===== src/rtl/im_loader_pkg.sv =====
// rtl/im_loader_pkg.sv - shared constants and FSM state encoding for the IM loader
package im_loader_pkg;

  localparam int IM_ADDR_W  = 10;
  localparam int WORD_BYTES = 4;

  typedef enum logic [1:0] {
    ST_IDLE  = 2'd0,
    ST_RECV  = 2'd1,
    ST_WRITE = 2'd2,
    ST_DONE  = 2'd3
  } state_t;

endpackage


===== src/rtl/im_byte_packer.sv =====
// rtl/im_byte_packer.sv - shifts stream bytes into a big-endian 32-bit word
module im_byte_packer
  import im_loader_pkg::*;
(
  input  logic        clk,
  input  logic        rst,
  input  logic        i_clr,
  input  logic        i_accept,
  input  logic [7:0]  i_data,
  output logic [31:0] o_word,
  output logic        o_word_ready
);

  logic [1:0]  r_idx;
  logic [31:0] r_word;

  // Byte k lands in lane 3-k; for a 2-bit index that lane is simply ~k.
  always_ff @(posedge clk or posedge rst) begin
    if (rst) begin
      r_idx  <= '0;
      r_word <= '0;
    end else if (i_clr) begin
      r_idx  <= '0;
    end else if (i_accept) begin
      r_word[{~r_idx, 3'b000} +: 8] <= i_data;
      r_idx                         <= r_idx + 2'd1;
    end
  end

  assign o_word       = r_word;
  assign o_word_ready = i_accept && (r_idx == 2'(WORD_BYTES - 1));

endmodule


===== src/rtl/im_loader.sv =====
// rtl/im_loader.sv - loads a byte-streamed program into instruction memory
module im_loader
  import im_loader_pkg::*;
#(
  parameter int ADDR_W = IM_ADDR_W,
  parameter int CNT_W  = ADDR_W + 1
) (
  input  logic              clk,
  input  logic              rst,
  input  logic              start,
  input  logic [ADDR_W-1:0] base_addr,
  input  logic [CNT_W-1:0]  len,
  input  logic [7:0]        in_data,
  input  logic              in_valid,
  output logic              in_ready,
  output logic              im_we,
  output logic [ADDR_W-1:0] im_addr,
  output logic [31:0]       im_wdata,
  output logic              busy,
  output logic              done,
  output logic              cpu_hold,
  output logic [CNT_W-1:0]  words_written
);

  state_t            r_state;
  state_t            w_next;
  logic [ADDR_W-1:0] r_base;
  logic [CNT_W-1:0]  r_len;
  logic [CNT_W-1:0]  r_words;
  logic              w_start_acc;
  logic              w_accept;
  logic              w_word_ready;
  logic              w_last;
  logic [31:0]       w_word;

  assign w_start_acc = start && (r_state == ST_IDLE);
  assign w_accept    = in_valid && (r_state == ST_RECV);
  assign w_last      = (r_words + CNT_W'(1)) == r_len;

  im_byte_packer u_packer (
    .clk          (clk),
    .rst          (rst),
    .i_clr        (w_start_acc),
    .i_accept     (w_accept),
    .i_data       (in_data),
    .o_word       (w_word),
    .o_word_ready (w_word_ready)
  );

  always_ff @(posedge clk or posedge rst) begin
    if (rst) r_state <= ST_IDLE;
    else     r_state <= w_next;
  end

  always_comb begin
    w_next = r_state;
    case (r_state)
      ST_IDLE:  if (start) w_next = (len != '0) ? ST_RECV : ST_DONE;
      ST_RECV:  if (w_word_ready) w_next = ST_WRITE;
      ST_WRITE: w_next = w_last ? ST_DONE : ST_RECV;
      ST_DONE:  w_next = ST_IDLE;
      default:  w_next = ST_IDLE;
    endcase
  end

  // All handshake/status outputs are pure state decodes.
  always_comb begin
    in_ready = (r_state == ST_RECV);
    im_we    = (r_state == ST_WRITE);
    busy     = (r_state == ST_RECV) || (r_state == ST_WRITE);
    done     = (r_state == ST_DONE);
    cpu_hold = busy;
  end

  always_ff @(posedge clk or posedge rst) begin
    if (rst) begin
      r_base  <= '0;
      r_len   <= '0;
      r_words <= '0;
    end else if (w_start_acc) begin
      r_base  <= base_addr;
      r_len   <= len;
      r_words <= '0;
    end else if (r_state == ST_WRITE) begin
      r_words <= r_words + CNT_W'(1);
    end
  end

  // Address arithmetic wraps naturally at the top of the IM.
  assign im_addr       = r_base + r_words[ADDR_W-1:0];
  assign im_wdata      = w_word;
  assign words_written = r_words;

endmodule


===== config.mk =====
export PLATFORM = ihp-sg13g2
export DESIGN_NAME = im_loader
export DESIGN_NICKNAME = d
export VERILOG_FILES = /design/src/rtl/im_loader_pkg.sv /design/src/rtl/im_byte_packer.sv /design/src/rtl/im_loader.sv
export SDC_FILE = /design/constraint.sdc
export NUM_CORES = 1
export LEC_CHECK = 0
export BUFFER_PORTS_ARGS = -buffer_cell sg13g2_buf_2
export CAP_MARGIN = 20
export CORE_MARGIN = 24
export CORE_UTILIZATION = 45
export CTS_BUF_LIST = sg13g2_buf_2 sg13g2_buf_4 sg13g2_buf_8
export DETAILED_ROUTE_END_ITERATION = 10
export GPL_ROUTABILITY_DRIVEN = 1
export PLACE_DENSITY = 0.69
export SKIP_CTS_REPAIR_TIMING = 1
export SYNTH_ARGS = -nofsm -noshare
export SYNTH_HDL_FRONTEND = slang
export SYNTH_HIERARCHICAL = 1
export SYNTH_SLANG_ARGS = --single-unit

===== constraint.sdc =====
create_clock -name clk -period 2.3 [get_ports clk]
set_input_delay 0.46 -clock clk [delete_from_list [all_inputs] [get_ports clk]]
set_output_delay 0.46 -clock clk [all_outputs]
set_load 0.01 [all_outputs]

==> impl_metrics.ini, run 1 <==
[sta]
finClkSkew_ns = 0.00926
drv_slew = 0
drv_fanout = 1
rsz0062_at_grt = false
tightest_slew_ns = 0.536
setup_violations = 0
timing.final.ws_setup_ns = 0.205
max_slew_margin_pct = 78.6
fin_tns_setup_ns = 0
layout_min_cycle_time_ns = 2.09
clock.fmax_mhz = 477
finalCritPeriodShare_pct = 91.1
hold_violations = 0

[drt]
via_per_inst = 5.97
wire_per_inst_um = 27.6
wl_metal4_um = 218
vias = 2818
drt-initial-drc-count = 141
wl_metal2_mm = 6.89
postRouteAntennaNets = 0
dr.pass1.iters = 4
drc_errors = 0
metal3WireLength_mm = 5.91
drt-total-wl_mm = 13.0
maxUsedRoutingLayer = Metal5

[floorplanning]
fp.dieW_um = 169
initial_core_util_pct = 46.6
rows = 31
fp.dieH_um = 169
core-area_um2 = 14100
tapCellCount = 0
dieArea_um2 = 28500
io_pins = 91

[global_routing]
grt_pass1_wl_mm = 20.1
grt_max_degree = 17
track_usage_pct = 6.31
first_global_vias = 2969
grt_overflow = 0
grt_antenna_before_repair = 0

[place]
hpwl_mm = 10.4
dp_worst_setup_slack_ns = 0.495
globalplace.congestion = 0.534
io_buffer_count = 90

[clock_network]
clk_pin_slew_worst_paths_ns = 0.03
htreeDepth = 4
cts_sinks = 68
clock-root-buffer = buf_4
cts_tree = done
insertion_delay_ns = 0.33
cts_made_buffers = 17
clock_path_buffers = 2

[run_status]
status = finished, violations left
violations = fanout limit

[critical_path]
path_max_fanout = 6
rr_endpoint = r_state[1]
ff2ff_setup_slack_ns = 0.70
critPathArrivalTime_ns = 1.63
r2r.worst_path.cells = 8
crit_required_ns = 1.84
r2r_start = words_written[2]
critical_path_class = reg -> out
cp-end-kind = output port
cp-start-kind = register

[synth]
netlist_area_um2 = 6580
netlist-cell-type-count = 37
synth_top_area_share_pct = 50.6
synth_largest_area_cell = dfrbpq_1
synth_nets = 377
synthCells = 344
ys_ff_latch = 68
synth-seq-area-share_pct = 50.6
synth_warnings = 4
synthTopCellsByArea = dfrbpq_1 (51%), mux2_1 (14%), xnor2_1 (4.9%), o21ai_1 (4.8%), nor2_1 (2.8%)
avgSynthCellArea_um2 = 19.1
synthFlopType = dfrbpq_1

[min_path]
min_to = r_base[6]
hp-class = in -> reg
worstHoldStart = base_addr[6]
hold_path_depth = 3

[final_layout]
area_growth_pct = 18.7
antenna_cells = 0
final_cell_mix = buf_2 (91), dfrbpq_1 (68), mux2_1 (52)
fin_nets = 495
fillers = 783
layout-drive-gt1-share_pct = 25.0
final_common_cell = buf_2

[pwr]
powerDensity_nw_per_um2 = 606
leakagePower_nw = 440
ir_drop_v = 0.00773

[flow_run]
maxCapViolCount = 0
[metrics by stage]
step	total power [mW]	cells	instance area [µm²]	hold slack, ns	utilization (%)
finish	4.74	472	7810	0.297	55.3
detailed placement	3.89	441	7340	0.310	52.0
CTS	4.78	470	7790	0.285	55.2
global placement	3.86	441	7340	0.308	52.0
floorplan	3.36	344	6580	0.304	-
global route	4.99	472	7810	0.278	55.3
[logic make-up (layout without fill, tap and decap cells)]
| family | Yosys count | count (layout) | share of synthesized area, % |
|---|---|---|---|
| AND/OR/NAND/NOR | 103 | 103 | 14.3 |
| flip-flops | 68 | 68 | 50.6 |
| AO/OA/AOI/OAI | 59 | 59 | 8.82 |
| multiplexers | 52 | 52 | 14.3 |
| XOR/XNOR | 33 | 33 | 7.28 |
| buffers and inverters | 29 | 157 | 4.63 |
[cell type report]
type	instances	area [µm²]	share of cell area, %
Inverter	10	54.4	0.697
Clock inverter	12	65.3	0.836
Multi-Input combinational cell	247	2950	37.7
Clock buffer	17	392	5.02
Timing Repair Buffer	118	1020	13.1
Sequential cell	68	3330	42.6
[power by group]
part	switching (mW)	internal [mW]	total, mW
combinational	0.590	0.742	1.33
clock	0.337	0.539	0.877
sequential	0.246	2.28	2.53
total	1.17	3.56	4.74
[sequential cells by signal (all words and copies together) (netlist names)]
signal	count
u_packer/o_word	32
r_len	11
words_written	11
r_base	10
r_state	2
u_packer/r_idx	2
[worst max path at each step]
stage                startpoint          to  slack, ns  cells past startpoint
6_report       words_written[0]  im_addr[9]       0.21                      9
5_1_grt        words_written[0]  im_addr[9]       0.03                      9
3_5_place_dp   words_written[1]  im_addr[9]       0.50                      8
3_3_place_gp   words_written[2]  im_addr[9]       0.53                      8
4_1_cts        words_written[1]  im_addr[9]       0.13                      8
2_1_floorplan  words_written[2]  im_addr[8]       0.62                      8
[routing by layer]
metal	up-vias	track usage (%)
Metal5	-	0
Metal4	2	0
Metal3	37	10.4
Metal2	1285	15.4
Metal1	1494	-
[synth_stat cells (3+ instances only)]
cell / n
a21o_1: 5
a21oi_1: 12
a221oi_1: 3
a22oi_1: 3
and2_1: 7
and3_1: 3
buf_1: 10
buf_4: 3
buf_8: 3
dfrbpq_1: 68
inv_1: 10
mux2_1: 52
nand2_1: 19
nand2b_1: 4
nand3_1: 11
nand3b_1: 6
nor2_1: 25
nor2b_1: 5
nor3_1: 7
o21ai_1: 35
xnor2_1: 22
xor2_1: 11
[worst max-delay path, cell delays in order, from the launching register on]
cell      delay, ns
dfrbpq_1       0.23
nand2_1        0.15
o21ai_1        0.16
a221oi_1       0.11
buf_2          0.12
o21ai_1        0.11
nor2b_1        0.16
a21oi_1        0.07
nor3_2         0.09
buf_2          0.10
Note: power is estimated with default switching activity, not from simulation.
==> run 2: changes to the inputs <==
PLACE_DENSITY = 0.72   (was 0.69)
clock period = 1.9 ns   (was 2.3 ns; I/O delays follow)
==> impl_metrics.ini, run 2 (same netlist as run 1, synthesis figures left out) <==
[floorplanning]
initial_core_util_pct = 46.6
dieArea_um2 = 28500
fp.dieH_um = 169
rows = 31
core-area_um2 = 14100
fp.dieW_um = 169
io_pins = 91
tapCellCount = 0

[global_routing]
grt_antenna_before_repair = 0
grt_max_degree = 17
first_global_vias = 2984
grt_overflow = 0
grt_pass1_wl_mm = 20.7
track_usage_pct = 6.52

[drt]
drt-initial-drc-count = 144
postRouteAntennaNets = 0
dr.pass1.iters = 4
via_per_inst = 5.93
drt-total-wl_mm = 13.7
vias = 2888
wire_per_inst_um = 28.1
drc_errors = 0

[clock_network]
cts_tree = done
cts_made_buffers = 17
clock_path_buffers = 2
clock-root-buffer = buf_4
cts_sinks = 68
clk_pin_slew_worst_paths_ns = 0.03
insertion_delay_ns = 0.33
htreeDepth = 4

[sta]
max_slew_margin_pct = 89.0
finClkSkew_ns = 0.00657
drv_slew = 0
drv_fanout = 1
timing.final.ws_setup_ns = -0.0960
layout_min_cycle_time_ns = 2.00
hold_violations = 0
setup_violations = 4
finalCritPeriodShare_pct = 105
rsz0062_at_grt = true
clock.fmax_mhz = 501
tightest_slew_ns = 0.275

[pwr]
p_comb_share_pct = 28.7
ir_drop_v = 0.00672
clockPowerShare_pct = 18.3
power_frac_seq_pct = 53.0
powerDensity_nw_per_um2 = 728
leakagePower_nw = 431
p_int_mw = 4.34
p_total_mw = 5.78
netSwitchingFraction_pct = 24.9
netSwitchingPower_mw = 1.44

[place]
placed_cell_area_um2 = 7380
globalplace.congestion = 0.533
dp_worst_setup_slack_ns = 0.154
io_buffer_count = 90
hpwl_mm = 10.7

[flow_run]
maxCapViolCount = 0

[final_layout]
fin_nets = 510
finalInstanceArea_um2 = 7950
largest_register_ffs = 32
antenna_cells = 0
final_common_cell = buf_2
layout-drive-gt1-share_pct = 26.5
final_cell_mix = buf_2 (91), dfrbpq_1 (61), mux2_1 (52)
area_growth_pct = 20.8

[critical_path]
critPathArrivalTime_ns = 1.62
critical_path_class = reg -> out
cp-end-kind = output port
crit_required_ns = 1.52
path_max_fanout = 8
cp-start-kind = register

[min_path]
hp-class = in -> reg

[run_status]
status = finished, violations left
violations = fanout limit, setup timing
run 2: cell types whose count changed in the layout (fill, tap and decap cells not counted), sizes merged:
cell,previous run,this run
buf,135,150
run 2: cell type report:
type | instances | area, µm²
Clock inverter | 12 | 65.3
Clock buffer | 17 | 392
Timing Repair Buffer | 133 | 1130
Sequential cell | 68 | 3340
Multi-Input combinational cell | 247 | 2960
Fill cell | 791 | 6170
Inverter | 10 | 54.4
run 2: metal layers:
layer / vias up / track usage (%) / wire (µm) / part of all wire (%)
Metal4: 2 / 0 / 299 / 2.2
Metal2: 1317 / 17.4 / 7780 / 57
Metal3: 50 / 9.59 / 5590 / 41
Metal1: 1519 / - / - / -
Metal5: - / 0 / 3 / 0.022
run 2: worst paths after layout:
check                                    startpoint                  end  slack [ns]  depth (start not counted)
worst max-delay path               words_written[2]           im_addr[9]        -0.1                         10
worst min-delay path                   base_addr[6]            r_base[6]        0.21                          3
worst max register to register     words_written[4]           r_state[1]        0.39                          8
worst min register to register  u_packer/o_word[29]  u_packer/o_word[29]        0.32                          1
max in group asynchronous                       rst     words_written[3]        1.08                          4
min in group asynchronous                       rst            r_len[10]        0.38                          2
run 2: power by group through the flow:
| stage | Clock (mW) | Sequential [mW] | Combinational, mW |
|---|---|---|---|
| 2_1_floorplan | 0 | 3.07 | 0.992 |
| 3_3_place_gp | 0 | 3.06 | 1.62 |
| 3_5_place_dp | 0 | 3.07 | 1.65 |
| 4_1_cts | 1.08 | 3.06 | 1.66 |
| 5_1_grt | 1.14 | 3.13 | 1.83 |
| 6_report | 1.06 | 3.06 | 1.66 |
run 2: critical path, cell delays in order, from the launching register on:
cell and delay, ns:
dfrbpq_2 0.23, or2_2 0.11, and2_1 0.09, a221oi_1 0.08, buf_2 0.12, buf_1 0.08, o21ai_1 0.16, nor2b_2 0.18
a21oi_2 0.04, nor3_2 0.08, buf_2 0.11
run 2: per-stage QoR:
stage          util [%]  hold WS, ns  cells  setup TNS [ns]
2_1_floorplan         -        0.304    344               0
3_3_place_gp       52.3        0.308    447               0
3_5_place_dp       52.3        0.309    447               0
4_1_cts            55.5        0.202    476          -0.905
5_1_grt            56.3        0.195    487          -0.894
6_report           56.3        0.215    487          -0.238
==> run 3: changes to the inputs <==
CTS_BUF_LIST = sg13g2_buf_8   (was sg13g2_buf_2 sg13g2_buf_4 sg13g2_buf_8)
clock period = 1.67 ns   (was 1.9 ns; I/O delays follow)
==> impl_metrics.ini, run 3 (same netlist as run 1, synthesis figures left out) <==
[min_path]
hp-class = in -> reg
worstHoldStart = base_addr[6]

[run_status]
violations = fanout limit, setup timing
status = finished, violations left

[final_layout]
fin_util_pct = 56.8
final_cell_mix = buf_2 (98), dfrbpq_1 (64), mux2_1 (52)
multi_input_area_um2 = 2960
largest_register_ffs = 32
antenna_cells = 0
layout-drive-gt1-share_pct = 26.9
fillers = 771
finalInstanceArea_um2 = 8020
seqCellArea_um2 = 3340
fin_nets = 517
final_common_cell = buf_2
area_growth_pct = 21.8

[floorplanning]
core-area_um2 = 14100
dieArea_um2 = 28500
tapCellCount = 0
fp.dieW_um = 169
fp.dieH_um = 169
io_pins = 91
rows = 31
initial_core_util_pct = 46.6

[pwr]
leakagePower_nw = 432
ir_drop_v = 0.00864
powerDensity_nw_per_um2 = 825
p_int_mw = 4.97
netSwitchingFraction_pct = 24.8
power_frac_seq_pct = 52.7
p_comb_share_pct = 29.0
netSwitchingPower_mw = 1.64
clockPowerShare_pct = 18.3

[sta]
clock.fmax_mhz = 553
finClkSkew_ns = 0.00307
max_slew_margin_pct = 89.3
fin_tns_setup_ns = -0.618
finalCritPeriodShare_pct = 108
rsz0062_at_grt = true
hold_ws_ns = 0.276
setup_violations = 6
tightest_slew_ns = 0.268
drv_slew = 0
timing.final.ws_setup_ns = -0.138
drv_fanout = 1
layout_min_cycle_time_ns = 1.81
hold_violations = 0

[critical_path]
cp-start-kind = register
crit_required_ns = 1.34
slowest_stage = dfrbpq_2
r2r_start = words_written[4]
path_max_fanout = 5
crit_start = r_base[2]
crit_chain = a22oi_1 -> buf_1 -> o21ai_1 -> a221oi_1 -> buf_2 -> o21ai_1 -> buf_1 -> nand2b_2 -> a21oi_2 -> xnor2_1 -> buf_2
critPathArrivalTime_ns = 1.47
crit_family = compound AO/OA/AOI/OAI gates
cp.buffers_inverters = 4
slowest_delay_ns = 0.20
cp-end-kind = output port
critical_path_class = reg -> out

[drt]
via_per_inst = 5.90
wire_per_inst_um = 27.7
dr.pass1.iters = 4
postRouteAntennaNets = 0
drc_errors = 0
vias = 2914
drt-total-wl_mm = 13.7
drt-initial-drc-count = 171

[place]
hpwl_mm = 10.8
placed_cell_area_um2 = 7420
globalplace.congestion = 0.521
io_buffer_count = 90

[clock_network]
clock-root-buffer = buf_8
insertion_delay_ns = 0.22
htreeDepth = 4
cts_tree = done
clock_path_buffers = 2
cts_sinks = 68
cts_made_buffers = 17
clk_pin_slew_worst_paths_ns = 0.03

[global_routing]
grt_overflow = 0
track_usage_pct = 6.47
grt_max_degree = 17
first_global_vias = 3005
grt_pass1_wl_mm = 20.6
grt_antenna_before_repair = 0

[flow_run]
maxCapViolCount = 0
## run 3: changes by cell type in the layout (fill, tap and decap cells not counted)
cell,delta
a21oi_1,+1
a21oi_2,-1
buf_1,-1
buf_2,+7
buf_8,+1
dfrbpq_1,+3
dfrbpq_2,-3
## run 3: layout make-up
| class | count | area share, % |
|---|---|---|
| multi-input cells | 247 | 36.9 |
| inverters | 10 | 0.679 |
| flip-flops and latches | 68 | 41.6 |
| clock buffers | 17 | 5.00 |
| clock inverters | 12 | 0.815 |
| repair buffers | 140 | 15.0 |
## run 3: final timing paths
path	endpoint	slack, ns	depth (start not counted)
max	im_addr[8]	-0.14	11
min	r_base[6]	0.28	3
max reg2reg	r_state[1]	0.18	8
min reg2reg	u_packer/o_word[3]	0.31	1
max in group asynchronous	u_packer/o_word[24]	0.83	4
min in group asynchronous	u_packer/o_word[10]	0.46	2
## run 3: metal layers
layer   share of wire [%]  track usage (%)  vias to the layer above  wire length, µm
Metal1                  -                -                     1542                -
Metal3                 41             9.58                       53             5610
Metal2                 57             17.2                     1319             7820
Metal4                2.0                0                        0              273
Metal5                  0                0                        -                0
## run 3: through the flow
step	power (mW)	std cells	worst slack, ns
2_1_floorplan	4.62	344	0.113
3_3_place_gp	5.32	450	0.0172
3_5_place_dp	5.39	450	-0.0355
4_1_cts	6.61	479	-0.282
5_1_grt	6.97	494	-0.251
6_report	6.62	494	-0.138
## run 3: worst register-to-register path, stage delays in order (launching register included)
cell and delay, ns:
dfrbpq_1 0.23, buf_1 0.18, nand3_1 0.14, nor4_2 0.25
and2_2 0.20, nand2_1 0.10, xnor2_1 0.11, o21ai_1 0.06
o21ai_1 0.10
## run 3: power by group through the flow
stage | clock (mW) | sequential (mW) | combinational, mW
4_1_cts | 1.23 | 3.48 | 1.90
5_1_grt | 1.30 | 3.55 | 2.11
2_1_floorplan | 0 | 3.49 | 1.13
3_5_place_dp | 0 | 3.50 | 1.89
3_3_place_gp | 0 | 3.47 | 1.85
6_report | 1.21 | 3.48 | 1.92
